**src/rtl/afifo_pkg.sv**
```systemverilog
// Shared definitions for the single-clock parametrised FIFO.
//   depth()        : number of words for a given address width
//   fifo_status_t  : flag bundle for monitors and scoreboards
//   pack_status()  : builds a fifo_status_t from the individual flags
package afifo_pkg;

   // Number of words addressed by an asize-bit pointer
   function automatic int unsigned depth(input int unsigned asize);
      return 32'(1) << asize;
   endfunction

   typedef struct packed {
      logic wfull;
      logic rempty;
      logic almost_full;
      logic almost_empty;
      logic overflow;
      logic underflow;
   } fifo_status_t;

   // Collects the FIFO flags into one struct for observation
   function automatic fifo_status_t pack_status(
      input logic wfull,
      input logic rempty,
      input logic almost_full,
      input logic almost_empty,
      input logic overflow,
      input logic underflow
   );
      fifo_status_t s;
      s.wfull        = wfull;
      s.rempty       = rempty;
      s.almost_full  = almost_full;
      s.almost_empty = almost_empty;
      s.overflow     = overflow;
      s.underflow    = underflow;
      return s;
   endfunction

endpackage

```
**src/rtl/afifo_sync_mem.sv**
```systemverilog
// Storage array for afifo_sync_param: DEPTH x DSIZE words.
//   wclk  : write clock
//   wen   : write enable, stores wdata at waddr on posedge wclk
//   waddr : write address
//   wdata : write data
//   raddr : read address
//   rdata : asynchronous read data, mem[raddr]
// Contents are not reset.
module afifo_sync_mem
   import afifo_pkg::*;
#(
   parameter int unsigned DSIZE = 8,
   parameter int unsigned ASIZE = 4
) (
   input  logic             wclk,
   input  logic             wen,
   input  logic [ASIZE-1:0] waddr,
   input  logic [DSIZE-1:0] wdata,
   input  logic [ASIZE-1:0] raddr,
   output logic [DSIZE-1:0] rdata
);

   localparam int unsigned DEPTH = depth(ASIZE);

   logic [DSIZE-1:0] mem [DEPTH];

   // Synchronous write port
   always_ff @(posedge wclk) begin
      if (wen) begin
         mem[waddr] <= wdata;
      end
   end

   // Asynchronous read port
   assign rdata = mem[raddr];

endmodule

```
**src/rtl/afifo_sync_param.sv**
```systemverilog
// Single-clock parametrised FIFO with optional first-word-fall-through read.
//   clk, rst_n          : clock, synchronous active-low reset
//   winc, wdata, wfull  : write request, write data, full flag
//   rinc, rdata, rempty : read request (pop), read data, empty flag
//   count               : words stored (0..DEPTH)
//   almost_full         : count >= AFULL_THRESH
//   almost_empty        : count <= AEMPTY_THRESH
//   flush               : synchronous empty command
//   clr_err             : clears the sticky error flags
//   overflow, underflow : sticky rejected-write / rejected-read flags
// Parameters: DSIZE data width, ASIZE address width, FWFT read mode
// (0 registered read, 1 first-word-fall-through), almost thresholds.
module afifo_sync_param
   import afifo_pkg::*;
#(
   parameter int unsigned DSIZE         = 8,
   parameter int unsigned ASIZE         = 4,
   parameter int unsigned FWFT          = 0,
   parameter int unsigned AFULL_THRESH  = depth(ASIZE) - 2,
   parameter int unsigned AEMPTY_THRESH = 2
) (
   input  logic             clk,
   input  logic             rst_n,
   input  logic             winc,
   input  logic [DSIZE-1:0] wdata,
   output logic             wfull,
   input  logic             rinc,
   output logic [DSIZE-1:0] rdata,
   output logic             rempty,
   output logic [ASIZE:0]   count,
   output logic             almost_full,
   output logic             almost_empty,
   input  logic             flush,
   input  logic             clr_err,
   output logic             overflow,
   output logic             underflow
);

   localparam int unsigned DEPTH = depth(ASIZE);
   localparam int unsigned CW    = ASIZE + 1;

   // Threshold ordering is fixed at build time
   if (!((AEMPTY_THRESH < AFULL_THRESH) && (AFULL_THRESH <= DEPTH))) begin : g_thresh_err
      $error("afifo_sync_param: need AEMPTY_THRESH < AFULL_THRESH <= DEPTH");
   end

   logic [ASIZE-1:0] wptr;
   logic [ASIZE-1:0] rptr;
   logic [DSIZE-1:0] mem_rdata;
   logic             wr_ok;
   logic             rd_ok;
   logic             wr_rej;
   logic             rd_rej;

   // Flags decode the registered count, so they reflect pre-edge state
   assign wfull        = (count == CW'(DEPTH));
   assign rempty       = (count == '0);
   assign almost_full  = (32'(count) >= AFULL_THRESH);
   assign almost_empty = (32'(count) <= AEMPTY_THRESH);

   // Accept/reject decisions; flush suppresses both requests
   assign wr_ok  = winc && !wfull  && !flush;
   assign rd_ok  = rinc && !rempty && !flush;
   assign wr_rej = winc && wfull   && !flush;
   assign rd_rej = rinc && rempty  && !flush;

   // Storage; writes are gated by reset so a reset cycle stores nothing
   afifo_sync_mem #(
      .DSIZE (DSIZE),
      .ASIZE (ASIZE)
   ) u_mem (
      .wclk  (clk),
      .wen   (wr_ok && rst_n),
      .waddr (wptr),
      .wdata (wdata),
      .raddr (rptr),
      .rdata (mem_rdata)
   );

   // Pointers and occupancy
   always_ff @(posedge clk) begin
      if (!rst_n) begin
         wptr  <= '0;
         rptr  <= '0;
         count <= '0;
      end else if (flush) begin
         wptr  <= '0;
         rptr  <= '0;
         count <= '0;
      end else begin
         if (wr_ok) begin
            wptr <= wptr + ASIZE'(1);
         end
         if (rd_ok) begin
            rptr <= rptr + ASIZE'(1);
         end
         case ({wr_ok, rd_ok})
            2'b10:   count <= count + CW'(1);
            2'b01:   count <= count - CW'(1);
            default: count <= count;
         endcase
      end
   end

   // Sticky error flags; a new rejection wins over clr_err
   always_ff @(posedge clk) begin
      if (!rst_n) begin
         overflow  <= 1'b0;
         underflow <= 1'b0;
      end else begin
         overflow  <= wr_rej || (overflow  && !clr_err);
         underflow <= rd_rej || (underflow && !clr_err);
      end
   end

   // Output stage: registered read or fall-through head of queue
   if (FWFT == 0) begin : g_std
      logic [DSIZE-1:0] rdata_q;

      always_ff @(posedge clk) begin
         if (!rst_n) begin
            rdata_q <= '0;
         end else if (rd_ok) begin
            rdata_q <= mem_rdata;
         end
      end

      assign rdata = rdata_q;
   end else begin : g_fwft
      // Forced to zero while empty so the output is stable and reset-clean
      assign rdata = rempty ? '0 : mem_rdata;
   end

endmodule
```
**config.mk**
```make
export PLATFORM = asap7
export DESIGN_NAME = afifo_sync_param
export DESIGN_NICKNAME = d
export VERILOG_FILES = /design/src/rtl/afifo_pkg.sv /design/src/rtl/afifo_sync_mem.sv /design/src/rtl/afifo_sync_param.sv
export SDC_FILE = /design/constraint.sdc
export NUM_CORES = 1
export LEC_CHECK = 0
export BUFFER_PORTS_ARGS = -buffer_cell BUFx2_ASAP7_75t_R
export CAP_MARGIN = 20
export CORE_UTILIZATION = 45
export CORNER = BC
export CTS_BUF_LIST = BUFx8_ASAP7_75t_R
export DETAILED_ROUTE_END_ITERATION = 12
export SKIP_CTS_REPAIR_TIMING = 1
export SYNTH_ARGS = -nofsm -noshare
export SYNTH_HDL_FRONTEND = slang
export SYNTH_SLANG_ARGS = --single-unit
```
**constraint.sdc**
```tcl
# times in ps, capacitances in fF
create_clock -name clk -period 380 [get_ports clk]
set_input_delay 76 -clock clk [delete_from_list [all_inputs] [get_ports clk]]
set_output_delay 76 -clock clk [all_outputs]
set_load 3 [all_outputs]
```
==> metrics, run 1 <==
die area 296 um^2; vias in the first global route around 6200; Synth top area share 0.424; DRT iter0 DRCs 144; initial core utilization 0.453; clock share of power 0.377; core area approximately 230 um^2; number of buffers created by CTS 17; CP Cell Sequence AND5x1 > NOR3x1 > AND2x2 > FAx1 > INVx1 > FAx1 > INVx1 > OR3x1 > AND3x1 > OA21x2; WL M3 967 um; actual slew at the worst max-slew pin ~150 ps; Cells after DPL 897; setup TNS 0 ps; ranking of synthesized cells by area DFFHQNx1, AO21x1, NOR2x1, OA211x2, NAND2x1; Worst Reg-to-Reg Cells 10; Post-Syn Nets 829; fill count ~1200; combinational share of power 0.097; max_cap viols 0; io pins 33; cells after synthesis approximately 810; CTS tree built; status completed; Post-DP HPWL 1.29 mm; hold_ws 45.1 ps; Non-Filler Instances 929; final setup fails 0; WP data arrival 336 ps; Bufs on Longest Clock Path 2; critical path's largest stage delay 51 ps; CTS Sinks between 150 and 200; count leader, synth DFFHQNx1; Net Switching 313 uW; Synth Flop Type DFFHQNx1; diode count 0; Final Slew Violations 0; RR Startpoint count[4]; antenna-violating nets left 0; clock transition at the registers of the reported paths 13 ps; Flop pwr share 0.526; gr ovfl total 0; Seq/Total Area, Yosys 0.424; post-route clock period utilization 0.765; # DRC 0; Yosys reg bits 151; routed vias 6728; share of layout cells above drive strength 1 0.267; CP endpoint kind register; Pleak 71.4 nW; WP buf/inv 2; switch share 0.252; launch point of the worst path count[4]; total stage count of the critical path 10; row cnt 56; H-tree lvl count 4; port buffer count 32; RSZ-0062 raised after global routing false; r2r endpoint count[3]; M2 Routed Length 854 um; synthesis warning total 1; Detailed Routing Iterations Pass 1 4; type of the worst min-delay path reg2reg; Syn-to-layout area delta 4.63%; total track usage 0.0817; Clock Skew around 4 ps; Crit path max-delay family simple AND/OR/NAND/NOR gates; IR drop worst, VDD 3090 uV; Syn Std Cell Area 104 um^2; syn avg cell area 0.128 um^2; CP required ~430 ps; reg2reg setup slack 89 ps; Setup crit start kind register; Root Buffer Master BUFx8; Yosys cell types 34; f_max 3.44 GHz; most frequent cells after synthesis DFFHQNx1, AO21x1, NOR2x1; Crit Path Class reg2reg; Pwr per Cell Area 11400 nW/um^2; largest net degree at the start of global routing between 60 and 70; biggest area consumer among synthesized cells DFFHQNx1; DR vias/cell 7.24; Fin. Hold Viols 0; Net count, final 820; routed length on M4 123 um; Pint roughly 930 uW; minimum clock period 291 ps; Max-slew headroom 0.543; Routed WL 1.98 mm; Post-synth ARST share 0; WL/cell approximately 2.1 um; Die Height roughly 17 um; Slowest-stage cell, CP DFFHQNx1; routability cong. 0.553; first-pass GRT wire length 3.10 mm; Max FO, Critical Path 12; worst skew pair latency 49 ps; Power Total 1.24 mW; Die X-Extent 17.2 um; Worst setup endpoint count[3]
-- area by class of cell --
class | count | area [um^2] | area share
timing repair buffer | 36 | 2.74 | 0.0252
sequential | 151 | 44.1 | 0.405
multi-input combinational | 505 | 50.4 | 0.464
inverter | 93 | 4.10 | 0.0377
clock inverter | 14 | 1.04 | 0.00952
clock buffer | 18 | 3.15 | 0.0290
tap | 112 | 3.27 | 0.0300
-- per-stage QoR --
step / setup slack, ps / util / cell area [um^2]
4_1_cts: 90.6 / 0.474 / 109
2_1_floorplan: 91.4 / - / 104
3_3_place_gp: 86.9 / 0.456 / 105
5_1_grt: 75.0 / 0.474 / 109
6_report: 89.3 / 0.474 / 109
3_5_place_dp: 82.1 / 0.456 / 105
-- power groups by stage --
stage | sequential [mW] | clock, mW | combinational (mW)
6_report | 0.653 | 0.468 | 0.121
3_5_place_dp | 0.674 | 0 | 0.121
5_1_grt | 0.654 | 0.490 | 0.126
4_1_cts | 0.654 | 0.474 | 0.122
3_3_place_gp | 0.673 | 0 | 0.120
2_1_floorplan | 0.671 | 0 | 0.105
-- cell families after synthesis --
group | Yosys count | synth area share
adders and majority gates | 2 | 0.00393
AOI/OAI and AO/OA | 239 | 0.239
xor gates and xnor gates | 7 | 0.0108
buffers and inverters | 157 | 0.0914
DFF | 151 | 0.424
and+or+nand+nor | 257 | 0.231
-- registers in the layout, indices dropped and copies added, names as in the netlist --
name and flops:
count 5, overflow 1, rdata 8, rptr 4
u_mem.mem 128, underflow 1, wptr 4
-- placed cells by master, fill, tap and decap left out, drive strengths merged --
cell,instances
BUF,54
NOR2,106
NAND2,97
AOI211,2
XNOR2,7
DFFHQN,151
OR5,1
INV,107
OA21,27
OR3,4
AO211,1
AND2,14
FA,2
AND3,8
NOR3,1
AOI21,1
OA211,74
OA33,16
AO32,1
AND4,11
AND5,5
OR2,3
OAI21,2
AO21,115
OR4,7
-- routing by layer --
metal  GRT usage  share of wire  vias up
M2         0.191           0.43     3696
M3         0.166           0.49      289
M1             -              -     2704
M4        0.0210          0.062       39
M7             0              0        -
M5        0.0194          0.015        0
M6             0              0        0
-- how the worst min path moves through the flow --
stage	start	end	cells after the start
final	u_mem.mem[15][2]	u_mem.mem[15][2]	2
after global routing	clr_err	overflow	3
after CTS	clr_err	overflow	3
after detailed placement	u_mem.mem[11][2]	u_mem.mem[11][2]	2
after global placement	u_mem.mem[15][2]	u_mem.mem[15][2]	2
after floorplan	u_mem.mem[11][0]	u_mem.mem[11][0]	2
-- worst reg2reg max path: cells and delay by family, from the launching register on --
family | cells | stage delay, ps
and+or+nand+nor | 5 | 152
buffers and inverters | 2 | 25
adders and majority gates | 2 | 45
DFF | 1 | 51
AOI/OAI and AO/OA | 1 | 16
Note: power is estimated with default switching activity, not from simulation.
==> run 2, diff against run 1 <==
- ABC_AREA: unset -> 1
- PLACE_DENSITY: unset -> 0.66
- clock period: 380 -> 260 ps (I/O delays scaled with it)
==> run 2 against run 1 <==
  * Fmax up 17%
  * Utilization increased by 1.4 points
  * Global-route usage is 0.30 points higher
  * Setup slack got worse by 78 ps
  * Register-to-register slack got worse by 78 ps
  * Clock-buffer cell count is 1 lower
  * Routed wire length is 16% higher
  * Synthesized cell count up 16%
  * Synthesized area is 15% higher
  * Critical path depth rose by 3
  * Clock power is 45% higher
==> metrics, run 2 <==
Pleak 86.9 nW; post-synthesis xor/xnor area fraction 0.00401; max_cap viols 0; r2r endpoint count[3]; routed vias roughly 7700; die area 336 um^2; Crit Path Class reg2reg; Cells after DPL around 1100; CP Cell Sequence INVx2 > NAND3x1 > OAI21x1 > NAND2x1 > INVx2 > FAx1 > INVx1 > FAx1 > XOR2x2 > INVx1 > NOR2x1 > AOI21x1 > AOI21x1; Max Used Layer M5; largest family of logic cells by synthesized area compound AO/OA/AOI/OAI gates; f_max about 4.0 GHz; most frequent cells after synthesis NAND2x1, DFFHQNx1, OAI21x1; count leader, synth NAND2x1; Synth top area share 0.367; M2 Routed Length 986 um; commonest cells after routing, fill and taps aside NAND2x1, OAI21x1, DFFHQNx1; cells after synthesis around 940; share of layout cells above drive strength 1 0.181; status completed; WL/cell slightly above 2 um; io pins 33; Yosys cell types 22; Fin. Hold Viols 0; WL M3 roughly 1.1 mm; # DRC 0; critical path's largest stage delay 48 ps; CTS Sinks 151; ranking of synthesized cells by area DFFHQNx1, OAI21x1, NAND2x1, AOI21x1, INVx1; Yosys reg bits roughly 150; WP data arrival about 290 ps; total track usage 0.0847; initial core utilization 0.456; number of buffers created by CTS 17; Post-DP HPWL 1.60 mm; Pwr per Cell Area 14000 nW/um^2; row cnt 60; Seq/Total Area, Yosys 0.367; Net count, final 1006; number of flip-flops in the largest register 128; vias in the first global route between 6000 and 7000; DRT iter0 DRCs 158; Hold Path End overflow; startpoint of the worst hold path rst_n; Post-synth ARST share 0; final worst setup slack around 11 ps; CP required between 200 and 300 ps; Setup crit start kind register; clock transition at the registers of the reported paths 13 ps; Die Height between 15 and 20 um; worst skew pair latency between 40 and 50 ps; Power Total between 1.5 and 2 mW; biggest area consumer among synthesized cells DFFHQNx1; Worst Reg-to-Reg Cells 13; Compound-Gate Fraction of Synth Area 0.288; port buffer count 32; core area approximately 260 um^2; adder-cell share of the synthesized area 0.00340; first-pass GRT wire length 3.61 mm; final setup fails 0; Clock Skew 5.13 ps; RSZ-0062 raised after global routing false; Die X-Extent 18.3 um; most common cell after layout, fill and taps aside NAND2x1; Final Slew Violations 0; Synth Flop Type DFFHQNx1; Syn-to-layout area delta 7.19%; Bufs on Longest Clock Path 2; synthesis warning total 1; Post-Syn Nets 960; routability cong. around 0.56; IR drop worst, VDD around 6000 uV; syn avg cell area 0.127 um^2; Slowest-stage cell, CP DFFHQNx1; Root Buffer Master BUFx8; Max-slew headroom 0.615; routed length on M4 approximately 160 um; Syn Std Cell Area 120 um^2; CTS tree built; hold path depth 2; reg2reg setup slack 11 ps; Non-Filler Instances 1123; diode count 0; RR Startpoint count[4]; H-tree lvl count 4; post-route clock period utilization 0.956; simple-gate share of the synthesized area 0.231; Most flops, register u_mem.mem; Detailed Routing Iterations Pass 1 4; minimum clock period 249 ps; Routed WL 2.29 mm; type of the worst min-delay path in2reg; gr ovfl total 0; DR vias/cell approximately 7; actual slew at the worst max-slew pin 123 ps; Place WS -1.25 ps; CP endpoint kind register; largest net degree at the start of global routing 43; antenna-violating nets left 0; Max FO, Critical Path 6
run 2: worst max-delay path, delay by kind of cell, from the launching register on:
| family | cells | cell delay (ps) |
|---|---|---|
| buffers and inverters | 4 | 51 |
| flip-flops | 1 | 48 |
| AND/OR/NAND/NOR | 3 | 43 |
| adder cells (fa/ha/maj) | 2 | 36 |
| XOR/XNOR | 1 | 29 |
| AO/OA/AOI/OAI | 3 | 29 |
run 2: cell families after synthesis:
kind of cell               count (synthesis)
DFF                                      151
xor gates and xnor gates                   3
AOI/OAI and AO/OA                        313
adders and majority gates                  2
buffers and inverters                    202
and+or+nand+nor                          273
run 2: worst max path at each step:
stage	from	endpoint	slack, ps	cells past startpoint
floorplan	count[4]	count[3]	-1	13
CTS	count[4]	count[3]	11	13
global route	count[4]	count[3]	2	13
detailed placement	flush	count[3]	-1	15
global placement	flush	count[3]	2	15
finish	count[4]	count[3]	11	13
run 2: per-stage QoR:
stage | instance area, um^2 | hold slack, ps | utilization | setup TNS (ps)
5_1_grt | 129 | 17.9 | 0.488 | 0
6_report | 129 | 20.8 | 0.488 | 0
3_3_place_gp | 125 | 44.3 | 0.473 | 0
2_1_floorplan | 120 | 43.0 | - | -1.10
4_1_cts | 129 | 19.1 | 0.488 | 0
3_5_place_dp | 125 | 44.6 | 0.473 | -1.25
run 2: per-layer routing:
layer	track usage	vias to the layer above
M7	0	-
M6	0	0
M5	0.0187	0
M4	0.0178	43
M3	0.165	292
M2	0.213	4216
M1	-	3121
run 2: final cells by class:
cell class,count,area [um^2]
fillers,1383,135
repair buffers,84,7.52
well taps,120,3.50
clock inverters,15,1.09
clock buffers,17,2.97
inverters,145,6.37
flip-flops and latches,151,44.0
multi-input cells,591,63.1
run 2: power by group:
group	total, mW	leakage, nW	switching [mW]	internal [mW]
Sequential	0.928	23.9	0.0142	0.914
Clock	0.677	3.32	0.355	0.322
Combinational	0.195	59.8	0.122	0.0735
Total	1.80	86.9	0.491	1.31
==> run 3, diff against run 2 <==
- REMOVE_ABC_BUFFERS: unset -> 1
==> run 3 against run 2 <==
  * Sequential cell count stayed put
  * Hold slack better by 0.16 ps
  * Setup slack better by 6.1 ps
  * First-iteration DRC count shrank 37%
  * Critical path depth unchanged
  * Clock skew fell by 1.4 ps
  * Critical path type unchanged
  * Largest cell class unchanged
==> metrics, run 3 (same netlist as run 2, synthesis figures left out) <==
status completed; CTS tree built; Power Total 1.81 mW; post-route clock period utilization 0.932; WP data arrival 281 ps; Clock Skew 3.75 ps; total track usage 0.0855; worst skew pair latency 49 ps; Crit Path Class reg2reg; port buffer count 32; initial core utilization 0.456; RSZ-0062 raised after global routing false; # DRC 0; Bufs on Longest Clock Path 2; Syn-to-layout area delta 6.53%; IR drop worst, VDD approximately 4800 uV; routability cong. 0.557; Pwr per Cell Area 14200 nW/um^2; antenna-violating nets left 0; DRT iter0 DRCs 100; Routed WL about 2.3 mm; f_max 4.13 GHz; diode count 0; H-tree lvl count 4; number of buffers created by CTS 17; Root Buffer Master BUFx8; Die X-Extent 18.3 um; largest net degree at the start of global routing 37; minimum clock period 242 ps; final setup fails 0; fill count 1362; CP required between 200 and 300 ps; gr ovfl total 0; setup TNS 0 ps; type of the worst min-delay path in2reg; Max FO, Critical Path 5; row cnt 60; WL/cell between 2 and 2.5 um; most common cell after layout, fill and taps aside NAND2x1; clock transition at the registers of the reported paths between 10 and 15 ps; actual slew at the worst max-slew pin 119 ps; Most flops, register u_mem.mem; number of flip-flops in the largest register roughly 130; core area between 200 and 300 um^2; Detailed Routing Iterations Pass 1 4; share of layout cells above drive strength 1 0.176; hold_ws 21.0 ps; CTS Sinks between 150 and 200; max_cap viols 0; Final Slew Violations 0; Post-DP HPWL 1.62 mm; DR vias/cell 6.88; first-pass GRT wire length 3.64 mm; Die Height 18.3 um; Pleak 85.1 nW; Fin. Hold Viols 0; routed vias 7679; CP endpoint kind register; Net count, final 999; io pins 33; die area 336 um^2; vias in the first global route around 7000; Max-slew headroom 0.628; commonest cells after routing, fill and taps aside NAND2x1, OAI21x1, DFFHQNx1; Setup crit start kind register
[run 3: worst max-delay path: stages, from the launching register on]
cell,delay [ps]
DFFHQNx1,46
NAND2x2,16
NOR2x1,14
AOI21x1,11
NAND2x1,14
INVx1,12
FAx1,17
INVx1,15
FAx1,20
XOR2x2,29
INVx1,9
NOR2x1,11
AOI21x1,9
AOI21x1,8
[run 3: layout make-up]
class                   count  area, um^2  share of cell area
multi-input cells         591        63.1               0.494
clock buffers              18        3.15              0.0246
inverters                 145        6.36              0.0497
well taps                 120        3.50              0.0274
repair buffers             77        6.62              0.0518
flip-flops and latches    151        44.0               0.345
clock inverters            14        1.04             0.00810
[run 3: worst paths after layout]
check	start	endpoint	slack (ps)	cells after the start
setup / recovery	count[3]	count[3]	18	13
hold / removal	rst_n	overflow	21	2
setup reg to reg	count[3]	count[3]	18	13
hold reg to reg	u_mem.mem[12][7]	u_mem.mem[12][7]	45	2
[run 3: stage by stage]
| stage | setup slack [ps] | cells | utilization | area (um^2) |
|---|---|---|---|---|
| 6_report | 17.6 | 1116 | 0.485 | 128 |
| 5_1_grt | 3.82 | 1116 | 0.485 | 128 |
| 3_5_place_dp | -4.24 | 1084 | 0.469 | 124 |
| 4_1_cts | 12.1 | 1116 | 0.485 | 128 |
| 3_3_place_gp | -1.46 | 1084 | 0.469 | 124 |
| 2_1_floorplan | -264 | 887 | - | 113 |
[run 3: per-layer routing]
metal  part of all wire  routed length [um]  GRT usage  up-vias
M1                    -                   -          -     3107
M2                 0.45                1050      0.221     4244
M3                 0.46                1070      0.162      304
M4                0.072                 166     0.0213       24
M5                0.011                  25     0.0134        0
M6                    0                   0          0        0
M7                    0                   0          0        -
[run 3: where the power goes]
group          internal, mW  switching (mW)
Combinational        0.0729           0.121
Clock                 0.337           0.349
Sequential            0.914          0.0150
Total                  1.32           0.485
